## src/rtl/led_anim_seq_if.sv

```systemverilog
// Control/upload bus and LED outputs for led_anim_seq.
// master = board control side, slave = the sequencer.
interface led_anim_seq_if #(
  parameter int LED_W  = 7,
  parameter int ADDR_W = 7,
  parameter int DIV_W  = 16
);
  logic              start;
  logic              stop;
  logic [1:0]        mode;
  logic [DIV_W-1:0]  div;
  logic [ADDR_W-1:0] len;
  logic              wr_en;
  logic [ADDR_W-1:0] wr_addr;
  logic [LED_W-1:0]  wr_data;
  logic [LED_W-1:0]  led_n;
  logic [ADDR_W-1:0] frame;
  logic              busy;
  logic              done;

  modport master (
    output start, stop, mode, div, len,
    output wr_en, wr_addr, wr_data,
    input  led_n, frame, busy, done
  );

  modport slave (
    input  start, stop, mode, div, len,
    input  wr_en, wr_addr, wr_data,
    output led_n, frame, busy, done
  );
endinterface

```

## src/rtl/led_anim_seq.sv

```systemverilog
// LED animation sequencer: pattern RAM, prescaler, loop/one-shot/ping-pong.
// Ports: clk, rst (sync, active high), bus (led_anim_seq_if.slave).
module led_anim_seq #(
  parameter int LED_W  = 7,
  parameter int ADDR_W = 7,
  parameter int DIV_W  = 16
) (
  input logic           clk,
  input logic           rst,
  led_anim_seq_if.slave bus
);
  typedef enum logic [1:0] {
    IDLE,
    RUN_UP,
    RUN_DOWN
  } state_e;

  localparam logic [1:0] M_ONE = 2'b01;
  localparam logic [1:0] M_PP  = 2'b10;

  state_e            state_q, state_d;
  logic [ADDR_W-1:0] frame_q, frame_d;
  logic [ADDR_W-1:0] len_q, len_d;
  logic [DIV_W-1:0]  pc_q, pc_d;
  logic [DIV_W-1:0]  div_q, div_d;
  logic [1:0]        mode_q, mode_d;
  logic              done_q, done_d;
  logic              rd_q, rd_d;
  logic [LED_W-1:0]  led_n_q, led_n_d;
  logic [LED_W-1:0]  mem_q [2**ADDR_W];
  logic              tick;

  assign tick = (pc_q == div_q);

  always_comb begin
    state_d = state_q;
    frame_d = frame_q;
    len_d   = len_q;
    pc_d    = pc_q;
    div_d   = div_q;
    mode_d  = mode_q;
    done_d  = 1'b0;
    rd_d    = 1'b0;
    led_n_d = led_n_q;
    // The RAM is read only in the cycle after a frame is loaded, so a
    // write to the shown frame stays hidden until that frame comes round.
    if (state_q == IDLE) begin
      led_n_d = '1;
    end else if (rd_q) begin
      led_n_d = mem_q[frame_q];
    end
    if (bus.stop) begin
      state_d = IDLE;
      frame_d = '0;
      pc_d    = '0;
    end else if (bus.start) begin
      state_d = RUN_UP;
      frame_d = '0;
      pc_d    = '0;
      mode_d  = bus.mode;
      div_d   = bus.div;
      len_d   = bus.len;
      rd_d    = 1'b1;
    end else if (state_q != IDLE) begin
      if (!tick) begin
        pc_d = pc_q + DIV_W'(1);
      end else begin
        pc_d = '0;
        rd_d = 1'b1;
        priority case (1'b1)
          state_q == RUN_DOWN && frame_q != '0: begin
            frame_d = frame_q - ADDR_W'(1);
          end
          state_q == RUN_DOWN: begin
            state_d = RUN_UP;
            frame_d = ADDR_W'(1);
          end
          frame_q < len_q: begin
            frame_d = frame_q + ADDR_W'(1);
          end
          mode_q == M_ONE: begin
            state_d = IDLE;
            frame_d = '0;
            done_d  = 1'b1;
            rd_d    = 1'b0;
          end
          mode_q == M_PP && len_q != '0: begin
            state_d = RUN_DOWN;
            frame_d = len_q - ADDR_W'(1);
          end
          // loop, mode 11, or a single-frame ping-pong
          default: begin
            frame_d = '0;
          end
        endcase
      end
    end
  end

  always_ff @(posedge clk) begin
    if (rst) begin
      state_q <= IDLE;
      frame_q <= '0;
      len_q   <= '0;
      pc_q    <= '0;
      div_q   <= '0;
      mode_q  <= '0;
      done_q  <= 1'b0;
      rd_q    <= 1'b0;
      led_n_q <= '1;
    end else begin
      state_q <= state_d;
      frame_q <= frame_d;
      len_q   <= len_d;
      pc_q    <= pc_d;
      div_q   <= div_d;
      mode_q  <= mode_d;
      done_q  <= done_d;
      rd_q    <= rd_d;
      led_n_q <= led_n_d;
    end
  end

  // Pattern RAM survives reset.
  always_ff @(posedge clk) begin
    if (bus.wr_en) begin
      mem_q[bus.wr_addr] <= bus.wr_data;
    end
  end

  assign bus.led_n = led_n_q;
  assign bus.frame = frame_q;
  assign bus.busy  = (state_q != IDLE);
  assign bus.done  = done_q;
endmodule

```

## src/flat_wrapper.sv

```systemverilog
// flat-port wrapper written by rule: the top's interface ports become plain ports
module led_anim_seq_flat 
#(
  parameter int LED_W  = 7,
  parameter int ADDR_W = 7,
  parameter int DIV_W  = 16
)
  (clk, rst, bus_start, bus_stop, bus_mode, bus_div, bus_len, bus_wr_en, bus_wr_addr, bus_wr_data, bus_led_n, bus_frame, bus_busy, bus_done);
  led_anim_seq_if #(.LED_W(LED_W), .ADDR_W(ADDR_W), .DIV_W(DIV_W)) bus_i ();
  input logic clk;
  input logic rst;
  input wire logic [$bits(bus_i.start)-1:0] bus_start;
  input wire logic [$bits(bus_i.stop)-1:0] bus_stop;
  input wire logic [$bits(bus_i.mode)-1:0] bus_mode;
  input wire logic [$bits(bus_i.div)-1:0] bus_div;
  input wire logic [$bits(bus_i.len)-1:0] bus_len;
  input wire logic [$bits(bus_i.wr_en)-1:0] bus_wr_en;
  input wire logic [$bits(bus_i.wr_addr)-1:0] bus_wr_addr;
  input wire logic [$bits(bus_i.wr_data)-1:0] bus_wr_data;
  output wire logic [$bits(bus_i.led_n)-1:0] bus_led_n;
  output wire logic [$bits(bus_i.frame)-1:0] bus_frame;
  output wire logic [$bits(bus_i.busy)-1:0] bus_busy;
  output wire logic [$bits(bus_i.done)-1:0] bus_done;
  assign bus_i.start = bus_start;
  assign bus_i.stop = bus_stop;
  assign bus_i.mode = bus_mode;
  assign bus_i.div = bus_div;
  assign bus_i.len = bus_len;
  assign bus_i.wr_en = bus_wr_en;
  assign bus_i.wr_addr = bus_wr_addr;
  assign bus_i.wr_data = bus_wr_data;
  assign bus_led_n = bus_i.led_n;
  assign bus_frame = bus_i.frame;
  assign bus_busy = bus_i.busy;
  assign bus_done = bus_i.done;
  led_anim_seq #(.LED_W(LED_W), .ADDR_W(ADDR_W), .DIV_W(DIV_W)) u_core (.clk(clk), .rst(rst), .bus(bus_i));
endmodule
```

## config.mk

```make
export PLATFORM = ihp-sg13g2
export DESIGN_NAME = led_anim_seq_flat
export DESIGN_NICKNAME = d
export VERILOG_FILES = /design/src/rtl/led_anim_seq_if.sv /design/src/rtl/led_anim_seq.sv /design/src/flat_wrapper.sv
export SDC_FILE = /design/constraint.sdc
export NUM_CORES = 1
export LEC_CHECK = 0
export BUFFER_PORTS_ARGS = -buffer_cell sg13g2_buf_1
export CORE_MARGIN = 17
export CORE_UTILIZATION = 55
export DETAILED_ROUTE_END_ITERATION = 8
export GPL_ROUTABILITY_DRIVEN = 1
export PLACE_DENSITY_LB_ADDON = 0.15
export SYNTH_ARGS = -nofsm -noshare
export SYNTH_HDL_FRONTEND = slang
export SYNTH_SLANG_ARGS = --single-unit
export TNS_END_PERCENT = 10
```

## constraint.sdc

```tcl
create_clock -name clk -period 3.05 [get_ports clk]
set_clock_uncertainty 0.2 [all_clocks]
set_input_delay 0 -clock clk [delete_from_list [all_inputs] [get_ports clk]]
set_output_delay 0 -clock clk [all_outputs]
set_load 0.03 [all_outputs]
```

[Yosys cells after proc, flatten, opt, wreduce, memory -nomap -nowiden]
Memory sizes are Yosys's and may differ from the RTL's. A register that Yosys moved wholly into a read port is not among the register bits.
Index checks and enable logic that the tools add are counted.
Word-level totals
  input bits: 44
  memories kept: 1
  flip-flop bits (word level): 52
  logic and storage cells: 68
  output and inout port bits: 16
  bits in writable memories: 896
Memories
  u_core.mem_q: words 128, bits a word 7, rd ports 1, clocked after memory_dff 1, write ports 1, RTL line led_anim_seq.sv:30  | logic [LED_W-1:0] mem_q [2**ADDR_W];
Operators by class
  reductions and logical operators: 18
  mux-type cells: 24
  $add $sub $neg: 4
  equality and inequality tests: 7
  bitwise logic cells: 4
  $lt $le $gt $ge: 1
Operator list (count)
  2-to-1 mux 7 bit: 5
  adder 16 x 1 -> 16 bit, second input constant: 1
  equality test 16 bit: 1
  2-to-1 mux 16 bit: 1
  2-to-1 mux 1 bit: 14
  nonzero test 7 bit: 2
  subtractor 7 x 1 -> 7 bit, second input constant: 2
  AND reduction 5 bit: 2
  2-to-1 mux 2 bit: 4
  OR reduction 8 bit: 1
  adder 7 x 1 -> 7 bit, second input constant: 1
  < comparator 7 bit: 1
  nonzero test 2 bit: 3
  equality test 2 bit, second input constant: 2
  NOT 1 bit: 4
  AND reduction 2 bit: 2
  nonzero test 4 bit: 1
  OR reduction 2 bit: 2
  inequality test 3 x 2 -> 1 bit, second input constant: 1
  nonzero test 3 bit: 1
  OR reduction 3 bit: 1
  equality test 2 x 1 -> 1 bit, second input constant: 1
  logical AND 1 bit: 2
  logical NOT 2 bit: 1
  2 further kinds: 2

[Depth between registers and ports, before layout]
Gate-level depths: netlist of run 1.
  depth in word-level cells: 10
  gate-level depth with buffers: 12
  mapped depth without buffers: 8

[Worst setup path after synthesis of run 1]
Ideal clock, no wire load.
  path kind: register to register
  start: reg u_core.frame_q[0], in the netlist u_core.bus.frame[0]
  end: reg u_core.led_n_q[2], in the netlist u_core.bus.led_n[2] (read register of u_core.mem_q)
  arrival: 1.342 ns
  stages on the path, launching flop included: 9
  clock period less this slack: 1.674 ns
  path slack: 1.376 ns
  setup time: 0.132 ns
  buffers on the path: 4
  data required time: 2.718 ns
  cells stage by stage: dfrbpq_1 -> buf_8 -> buf_8 -> buf_8 -> buf_4 -> mux4_1 -> mux4_1 -> o21ai_1 -> nand4_1
RTL lines
  start, declared: RTL line led_anim_seq.sv:22  | logic [ADDR_W-1:0] frame_q, frame_d;
  start signal, assigned: RTL line led_anim_seq.sv:113  | frame_q <= frame_d;
  end, declared: RTL line led_anim_seq.sv:29  | logic [LED_W-1:0] led_n_q, led_n_d;

[Final worst setup path of run 1]
  start: reg u_core.frame_q[1], in the netlist u_core.bus.frame[1]
  end: reg u_core.state_q[0]
On the way
  word-level cells in the longest chain between the ends: 4
  elaborated cells between the ends (all ways): 6
  classes of those cells: order compare: 1; eq/ne: 2; reduce/logical: 3
Ends and longest elaborated chain
  parallel branches: the longest is 3 deep, another holds < comparator 7 bit
  AND reduction 5 bit (no source line) *
  end signal, assigned: RTL line led_anim_seq.sv:112  | state_q <= state_d;
  end, declared: RTL line led_anim_seq.sv:21  | state_e state_q, state_d;
Mark *: on every way between the ends.
A chain may end at the register's enable or synchronous reset.

==> flow_summary.yaml, run 1 <==
timing:
  setup_viol: 0
  hold_viol: 0
  drv_slew: 0
  max_slew_margin_pct: 72.7
  max_freq_mhz: 376
  tightest_slew_ps: 684
  period_minus_slack_ps: 2660
  rsz0062_at_grt: "no"
  period_share_pct: 87.2
  tns_ps: 0
  drv_fanout: 1
logic_synthesis:
  synth.yosys.seq_area_share_pct: 55.7
  avgSynthCellArea_um2: 25.6
  synthMuxAreaShare_pct: 30.3
  synth_simple_gate_area_share_pct: 5.17
  yosysWarnings: 1
  synth_xor_area_share_pct: 0.692
  netlist_instances: 3284
  synth_comb_area_leader: "multiplexers"
  synth_compound_area_share_pct: 2.22
  ys_types: 43
  ys_ff_latch: 955
  synth_area_um2: 83900
  synth_flop_cell: "dfrbpq_1"
drt:
  drc: 0
  drtIter0Drc: 1428
  ant_nets: 0
  routed_via_density: 6.18
  vias: 27900
  firstDrtPassIters: 4
  wl_per_cell_um: 36.2
  wl_um: 163000
worst_setup_path:
  cp-start-kind: "flip-flop"
  crit_top_cell: "buf_1"
  path_cells: "buf_1 -> inv_4 -> o21ai_1 -> a221oi_1 -> o21ai_1 -> buf_1 -> buf_1 -> nand3_1 -> a221oi_1 -> nor3_1 -> dlygate4sd3_1"
  required_ps: 3140
  path_class: "reg -> reg"
  critPathArrivalTime_ps: 2740
  crit_path_max_fanout: 8
  path_delay_family: "buffers and inverters"
  critical_path_buf_inv_count: 5
  worstSetupEndpointType: "flip-flop"
  worst_path_max_delay_cell: "dfrbpq_1"
  max_stage_delay_ps: 380
min_path:
  worstHoldPathType: "in -> reg"
global_route:
  grt_antenna_before_repair: 0
  grt_start_max_net_pins: 17
  gr-usage-metal2_pct: 27.3
  grt_first_pass_wirelength_um: 239000
  track_usage_pct: 11.6
  gr-total-overflow: 0
  top_usage_layer: "Metal2"
  grtUsagemetal3_pct: 19.6
  metal4_usage_pct: 0.125
  first_global_vias: 30000
placed_design:
  place_area_um2: 89300
  gp_congestion: 0.466
  dp.cells: 4233
  io_buffers: 59
  dp_hpwl_um: 120000
run:
  drv_cap: 0
power:
  ir_worst_vdd_v: 0.00627
  power_w: 0.0327
  p_leak_nw: 3930
  p_per_area_nw_per_um2: 330
cells_and_area:
  final_cell_mix: "dfrbpq_1 (955), tiehi (955), mux2_1 (929)"
  n_fill_cell: 6551
  syn_to_final_growth_pct: 18.0
  antenna_cells: 0
  fin_cells: 4510
  nets: 4547
  drive_gt1_share_pct: 5.63
  final_area_um2: 99000
clock_network:
  h-tree-depth: 5
  cts_tree: "built"
  cts.reportedPaths.clkPinSlew_ps: 30
  clockBufferDepth: 4
  post-cts-setup-buffers: 0
  numCtsBuffers: 169
  clkSinkCount: 955
  root_buffer: "buf_16"
  clk_latency_ps: 410
floorplan:
  start_util_pct: 55.8
  core_um2: 150000
  rows: 102
  dieArea_um2: 180000
  die_h_um: 425
  ios: 60
  chipWidth_um: 425
  taps: 0
outcome:
  violations: "max-fanout violations"
  outcome: "finished, violations left"
-- synth_stat cells, types with 2 or more instances --
library cell / n / area, µm²
buf_1: 154 / 1120
mux2_1: 929 / 16900
buf_2: 170 / 1540
inv_4: 2 / 21.8
xor2_1: 13 / 189
nand4_1: 25 / 272
nand3_1: 42 / 381
xnor2_1: 27 / 392
a21oi_1: 58 / 526
and2_1: 22 / 200
nand2_1: 130 / 943
nor2b_1: 29 / 263
a22oi_1: 41 / 445
mux4_1: 226 / 8610
buf_8: 58 / 1370
or2_1: 14 / 127
nand3b_1: 7 / 88.9
nor4_2: 4 / 87.1
a21o_1: 4 / 50.8
nand2_2: 2 / 21.8
nor4_1: 4 / 43.5
a221oi_1: 18 / 261
o21ai_1: 64 / 581
buf_4: 49 / 711
and4_1: 3 / 43.5
inv_1: 8 / 43.5
or4_1: 2 / 29.0
nor2_2: 3 / 32.7
inv_2: 2 / 14.5
or3_1: 2 / 25.4
and2_2: 2 / 21.8
nor3_2: 4 / 65.3
nor2_1: 124 / 900
nor2b_2: 2 / 25.4
dfrbpq_1: 955 / 46800
nand2b_1: 60 / 544
nor3_1: 16 / 145
and3_1: 4 / 50.8
-- layout make-up --
cell class | count | area (µm²) | area share (%)
clock buffer | 178 | 8070 | 8.15
inverter | 13 | 98.0 | 0.0989
multi-input combinational | 1883 | 32300 | 32.6
sequential | 955 | 46800 | 47.2
tie | 955 | 6930 | 7.00
timing repair buffer | 526 | 4890 | 4.93
-- final timing paths --
kind	startpoint	endpoint	slack [ps]	cells past startpoint
worst max-delay path	u_core.bus.frame[1]	u_core.state_q[0]	390	11
worst min register to register	u_core.mem_q[86][2]	u_core.mem_q[86][2]	110	1
worst min-delay path	bus_wr_addr[2]	u_core.mem_q[31][4]	100	5
worst max register to register	u_core.bus.frame[1]	u_core.state_q[0]	390	11
-- cell families after synthesis --
kind of cell / Yosys count
XOR/XNOR: 40
flip-flops: 955
other: 1
buffers and inverters: 445
AO/OA/AOI/OAI: 185
multiplexers: 1155
AND/OR/NAND/NOR: 503
-- report_power, final --
part           internal [W]  switching, W
sequential           0.0183      0.000336
combinational      0.000837      0.000688
clock               0.00849       0.00403
-- through the flow --
stage          worst slack (ps)  hold WS [ps]  utilization [%]
2_1_floorplan              1380         -94.2                -
3_3_place_gp                549         -30.5             59.4
3_5_place_dp                564         -29.7             59.4
4_1_cts                     403          15.1             65.8
5_1_grt                     154          60.5             65.8
6_report                    391          96.9             65.8
-- state kept, by name, summed over array words and instances (netlist names) --
register / flops
u_core.bus.frame: 7
u_core.bus.led_n: 7
u_core.mem_q: 896
u_core.len_q: 7
u_core.bus.done: 1
u_core.state_q: 2
u_core.pc_q: 16
u_core.div_q: 16
u_core.mode_q: 2
u_core.rd_q: 1
-- worst reg2reg max path, stage by stage (launching register included) --
cell and delay (ps):
dfrbpq_1 380, buf_1 360, inv_4 80, o21ai_1 50, a221oi_1 110, o21ai_1 300
buf_1 200, buf_1 160, nand3_1 90, a221oi_1 180, nor3_1 60, dlygate4sd3_1 380
-- layer usage --
layer	routed length, µm	vias to the layer above
Metal4	3250	8
Metal1	-	14200
Metal3	75700	420
Metal5	34	-
Metal2	84500	13200
-- timing repair --
| item | in CTS | in global routing |
|---|---|---|
| hold endpoints to repair | 221 | 0 |
| hold buffers | 99 | 0 |
| resized for setup | 0 | 0 |
Power figures use the tool's default switching activity.
==> run 2: changes to the inputs <==
--- a/config.mk
+++ b/config.mk
@@ -7,11 +7,10 @@
 export LEC_CHECK = 0
 export BUFFER_PORTS_ARGS = -buffer_cell sg13g2_buf_1
 export CORE_MARGIN = 17
-export CORE_UTILIZATION = 55
+export CORE_UTILIZATION = 25
 export DETAILED_ROUTE_END_ITERATION = 8
 export GPL_ROUTABILITY_DRIVEN = 1
 export PLACE_DENSITY_LB_ADDON = 0.15
 export SYNTH_ARGS = -nofsm -noshare
 export SYNTH_HDL_FRONTEND = slang
 export SYNTH_SLANG_ARGS = --single-unit
-export TNS_END_PERCENT = 10
==> flow_summary.yaml, run 2 (synthesis results as in run 1) <==
floorplan:
  start_util_pct: 25.2
  ios: 60
  die_h_um: 613
  core_um2: 333000
  taps: 0
  dieArea_um2: 376000
  chipWidth_um: 613
  rows: 152
placed_design:
  place_area_um2: 89900
  dp_hpwl_um: 143000
  gp_congestion: 0.446
  pre_cts_ws_ps: 468
  io_buffers: 59
worst_setup_path:
  crit_path_max_fanout: 8
  cp-start-kind: "flip-flop"
  critPathArrivalTime_ps: 2530
  r2r-end: "u_core.bus.led_n[4]"
  reg2regPathDepth: 8
  reg2reg_from: "u_core.bus.frame[1]"
  crit_start: "u_core.bus.frame[1]"
  max_stage_delay_ps: 430
  worstSetupEndpointType: "flip-flop"
  required_ps: 3110
  path_class: "reg -> reg"
  path_cells: "buf_2 -> buf_2 -> buf_1 -> mux4_1 -> a22oi_1 -> nand3_1 -> a22oi_1 -> a221oi_1"
  r2r_slack_ps: 580
  worst_path_max_delay_cell: "dfrbpq_1"
global_route:
  grt_antenna_before_repair: 6
  track_usage_pct: 6.54
  grt_first_pass_wirelength_um: 272000
  first_global_vias: 30900
  gr-total-overflow: 0
  grt_start_max_net_pins: 17
clock_network:
  numCtsBuffers: 169
  root_buffer: "buf_16"
  h-tree-depth: 5
  clockBufferDepth: 4
  clk_latency_ps: 430
  cts.reportedPaths.clkPinSlew_ps: 30
  post-cts-setup-buffers: 0
  cts_tree: "built"
  clkSinkCount: 955
cells_and_area:
  utilization_pct: 30.0
  nets: 4631
  top_register: "u_core.mem_q"
  n_fill_cell: 21200
  largest_reg_flops: 896
  final_area_um2: 99800
  syn_to_final_growth_pct: 19.0
  drive_gt1_share_pct: 5.92
  final_cell_mix: "dfrbpq_1 (955), tiehi (955), mux2_1 (929)"
  top_regs: "u_core.mem_q: 896 flops, u_core.div_q: 16 flops, u_core.pc_q: 16 flops"
drt:
  ant_nets: 0
  firstDrtPassIters: 5
  drc: 0
  drtIter0Drc: 1013
  wl_per_cell_um: 41.9
  wl_um: 192000
  routed_via_density: 5.95
  vias: 27400
run:
  drv_cap: 0
timing:
  max_freq_mhz: 405
  max_slew_margin_pct: 71.1
  tns_ps: 0
  hold_viol: 0
  period_minus_slack_ps: 2470
  period_share_pct: 81.0
  drv_slew: 0
  rsz0062_at_grt: "no"
  fin_ws_ps: 581
  drv_fanout: 1
  setup_viol: 0
  tightest_slew_ps: 724
power:
  p_leak_nw: 15200
  ir_worst_vdd_v: 0.00479
  p_per_area_nw_per_um2: 329
min_path:
  min_path_cells: 2
  min_delay_worst_endpoint: "u_core.mem_q[76][1]"
  worstHoldPathType: "in -> reg"
  hold_start: "bus_wr_data[1]"
outcome:
  outcome: "finished, violations left"
  violations: "max-fanout violations"
run 2: repair_timing:
| action | CTS | global route |
|---|---|---|
| hold buffers | 114 | 0 |
| resized for setup | 0 | 0 |
| hold endpoints to repair | 202 | 0 |
run 2: worst max-delay path: cells and delay by family (launching register included):
family                 cells  cell delay, ps
buffers and inverters      3             600
and+or+nand+nor            1             200
muxes                      1             300
DFF                        1             430
AOI/OAI and AO/OA          3             560
run 2: power by group:
part,internal [W],switching (W)
registers,0.0183,0.000334
logic,0.000848,0.000684
clock network,0.00849,0.00426
total,0.0276,0.00528
run 2: worst max path at each step:
stage | cells past startpoint | end | slack, ps
final | 8 | u_core.bus.led_n[4] | 580
after CTS | 8 | u_core.bus.led_n[6] | 440
after global placement | 8 | u_core.bus.led_n[6] | 530
after floorplan | 8 | u_core.bus.led_n[2] | 1380
after global routing | 7 | u_core.bus.led_n[4] | 310
after detailed placement | 9 | u_core.bus.led_n[2] | 470
run 2: area by class of cell:
class / instances / area [µm²] / share of cell area [%]
repair buffers: 610 / 5700 / 5.71
multi-input cells: 1883 / 32300 / 32.3
tie cells: 955 / 6930 / 6.94
clock buffers: 178 / 8070 / 8.09
diodes: 1 / 5.44 / 0.00545
flip-flops and latches: 955 / 46800 / 46.9
inverters: 13 / 98.0 / 0.0981
run 2: metrics by stage:
step / hold WS, ps / instances / power (W)
detailed placement: -26.3 / 4302 / 0.0202
global placement: -28.5 / 4302 / 0.0202
floorplan: -94.2 / 4238 / 0.0197
CTS: 14.6 / 4594 / 0.0331
finish: 24.3 / 4595 / 0.0329
global route: 34.2 / 4595 / 0.0338
run 2: per-layer routing:
metal | global-route usage (%) | wire length, µm | part of all wire [%]
Metal2 | 14.5 | 96000 | 50
Metal3 | 11.8 | 94900 | 49
Metal4 | 0.0455 | 1540 | 0.80
Metal5 | 0 | 23 | 0.012
==> run 3: changes to the inputs <==
--- a/config.mk
+++ b/config.mk
@@ -5,6 +5,7 @@
 export SDC_FILE = /design/constraint.sdc
 export NUM_CORES = 1
 export LEC_CHECK = 0
+export ABC_AREA = 1
 export BUFFER_PORTS_ARGS = -buffer_cell sg13g2_buf_1
 export CORE_MARGIN = 17
 export CORE_UTILIZATION = 25
==> constraint.sdc (replaced) <==
create_clock -name clk -period 2.08 [get_ports clk]
set_clock_uncertainty 0.2 [all_clocks]
set_input_delay 0 -clock clk [delete_from_list [all_inputs] [get_ports clk]]
set_output_delay 0 -clock clk [all_outputs]
set_load 0.03 [all_outputs]
==> flow_summary.yaml, run 3 <==
outcome:
  outcome: "finished, violations left"
  violations: "max-fanout violations"
global_route:
  track_usage_pct: 7.99
  grt_start_max_net_pins: 17
  first_global_vias: 41500
  gr-total-overflow: 0
  grt_first_pass_wirelength_um: 332000
  grt_antenna_before_repair: 6
min_path:
  min_path_cells: 4
  worstHoldPathType: "in -> reg"
  hold_start: "bus_wr_data[1]"
  min_delay_worst_endpoint: "u_core.mem_q[53][1]"
cells_and_area:
  utilization_pct: 32.5
  top_regs: "u_core.mem_q: 896 flops, u_core.div_q: 16 flops, u_core.pc_q: 16 flops"
  syn_to_final_growth_pct: 29.1
  top_register: "u_core.mem_q"
  nets: 7041
  final_cell_mix: "nand2_1 (1,582), tiehi (955), dfrbpq_1 (953)"
  final_common_cell: "nand2_1"
  largest_reg_flops: 896
  drive_gt1_share_pct: 9.65
logic_synthesis:
  synth_flop_cell: "dfrbpq_1"
  ys_types: 30
  synth_area_um2: 82400
  synth.yosys.seq_area_share_pct: 56.8
  synthTopCellsByCount: "nand2_1 (1,621), dfrbpq_1 (955), o21ai_1 (952)"
  avgSynthCellArea_um2: 15.8
  synthTopCellsByArea: "dfrbpq_1 (57%), nand2_1 (14%), o21ai_1 (10%)"
  synth_top_cell_by_area: "dfrbpq_1"
  synth_top_area_share_pct: 56.8
  ys_ff_latch: 955
  yosysMostFrequentCell: "nand2_1"
  netlist_instances: 5200
  yosysWarnings: 1
worst_setup_path:
  path_class: "reg -> reg"
  required_ps: 2180
  r2r-end: "u_core.bus.led_n[2]"
  reg2reg_from: "u_core.bus.frame[0]"
  crit_start: "u_core.bus.frame[0]"
  r2r_slack_ps: 0.3
  crit_path_max_fanout: 7
  critPathArrivalTime_ps: 2180
  cp-start-kind: "flip-flop"
  reg2regPathDepth: 15
  worstSetupEndpointType: "flip-flop"
clock_network:
  clkSinkCount: 955
  h-tree-depth: 5
  numCtsBuffers: 169
  clockBufferDepth: 4
  cts.reportedPaths.clkPinSlew_ps: 30
  root_buffer: "buf_16"
  clk_latency_ps: 430
  cts_tree: "built"
timing:
  timing.hold.ws_ps: 56.7
  drv_slew: 0
  rsz0062_at_grt: "yes"
  period_minus_slack_ps: 2080
  max_slew_margin_pct: 72.0
  hold_viol: 0
  tightest_slew_ps: 701
  drv_fanout: 1
  max_freq_mhz: 481
  period_share_pct: 100
  fin_ws_ps: 0.335
  setup_viol: 0
floorplan:
  dieArea_um2: 370000
  die_h_um: 608
  core_um2: 327000
  taps: 0
  ios: 60
  start_util_pct: 25.2
  rows: 151
  chipWidth_um: 608
power:
  power.internal_w: 0.0401
  pwr-share-comb_pct: 4.4
  p_per_area_nw_per_um2: 453
  power_switching_w: 0.00807
  swShare_pct: 16.7
  p_leak_nw: 14400
  power_frac_seq_pct: 56.6
  p_clk_share_pct: 39.0
  ir_worst_vdd_v: 0.0317
placed_design:
  dp_hpwl_um: 177000
  gp_congestion: 0.454
  io_buffers: 59
  pre_cts_ws_ps: -271
run:
  drv_cap: 0
drt:
  ant_nets: 0
  wl_um: 232000
  firstDrtPassIters: 5
  vias: 39500
  wl_per_cell_um: 33.1
  drc: 0
  routed_via_density: 5.64
  drtIter0Drc: 1630
==> run 3: cell count changes in the layout (fill, tap and decap cells not counted), sizes merged, moves of 170 or more <==
cell | previous run | this run
mux4 | 226 | 0
a21oi | 58 | 266
nor2b | 31 | 201
o21ai | 64 | 952
buf | 674 | 1192
nand3 | 42 | 318
nand2 | 132 | 1630
mux2 | 929 | 0
==> run 3: cell families after synthesis <==
| logic type | after synthesis | synth area share, % |
|---|---|---|
| XOR/XNOR | 24 | 0.423 |
| other | 1 | 0.00881 |
| AO/OA/AOI/OAI | 1301 | 14.5 |
| AND/OR/NAND/NOR | 2387 | 22.6 |
| buffers and inverters | 532 | 5.65 |
| flip-flops | 955 | 56.8 |
==> run 3: stage by stage <==
| stage | area [µm²] | total power, W | cells | setup TNS (ps) |
|---|---|---|---|---|
| global route | 106000 | 0.0496 | 7004 | -965 |
| global placement | 95000 | 0.0295 | 6671 | -1670 |
| CTS | 106000 | 0.0484 | 6991 | -326 |
| detailed placement | 95000 | 0.0295 | 6674 | -1570 |
| finish | 106000 | 0.0482 | 7005 | 0 |
| floorplan | 89300 | 0.0286 | 6154 | 0 |
==> run 3: worst max path at each step <==
stage,slack (ps),to
6_report,0.3,u_core.bus.led_n[2]
5_1_grt,-160,u_core.bus.led_n[1]
4_1_cts,-60,u_core.bus.led_n[1]
3_5_place_dp,-270,u_core.bus.led_n[1]
3_3_place_gp,-270,u_core.bus.led_n[1]
2_1_floorplan,430,u_core.bus.led_n[1]
==> run 3: area by class of cell <==
cell class,instances,area (µm²)
diodes,1,5.44
multi-input cells,3712,31200
inverters,86,506
flip-flops and latches,955,46800
tie cells,955,6930
repair buffers,1118,12800
fillers,21600,221000
clock buffers,178,8070
==> run 3: metal layers <==
| layer | track usage, % | wire, µm | up-vias |
|---|---|---|---|
| Metal5 | 0 | 67 | - |
| Metal4 | 0 | 3490 | 8 |
| Metal3 | 14.7 | 115000 | 433 |
| Metal2 | 17.5 | 114000 | 18300 |
| Metal1 | - | - | 20700 |
==> run 3: power by group through the flow <==
| stage | Sequential [W] | Combinational [W] | Clock, W |
|---|---|---|---|
| 3_5_place_dp | 0.0275 | 0.00199 | 0 |
| 4_1_cts | 0.0273 | 0.00212 | 0.0190 |
| 6_report | 0.0273 | 0.00213 | 0.0188 |
| 5_1_grt | 0.0274 | 0.00244 | 0.0198 |
| 3_3_place_gp | 0.0275 | 0.00196 | 0 |
| 2_1_floorplan | 0.0273 | 0.00136 | 0 |
==> run 3: worst max-delay path, cell delays in order, from the launching register on <==
cell and delay [ps]:
dfrbpq_2 250, nor2_2 100, buf_2 100, buf_8 90, buf_16 80, buf_2 110, a22oi_1 90, nand2_1 70
nand2_1 40, nand3_1 140, nand2_1 90, nand3_1 300, nand3_1 110, nand2_1 80, nand2_2 40, nand2_2 40
==> run 3: what timing repair did <==
| item | in CTS | in global routing |
|---|---|---|
| pin swaps | 47 | 67 |
| setup buffers | 34 | 23 |
| setup endpoints to repair | 10 | 26 |
| hold buffers | 105 | 0 |
| gates resized for setup | 79 | 96 |
| hold endpoints to repair | 412 | 0 |
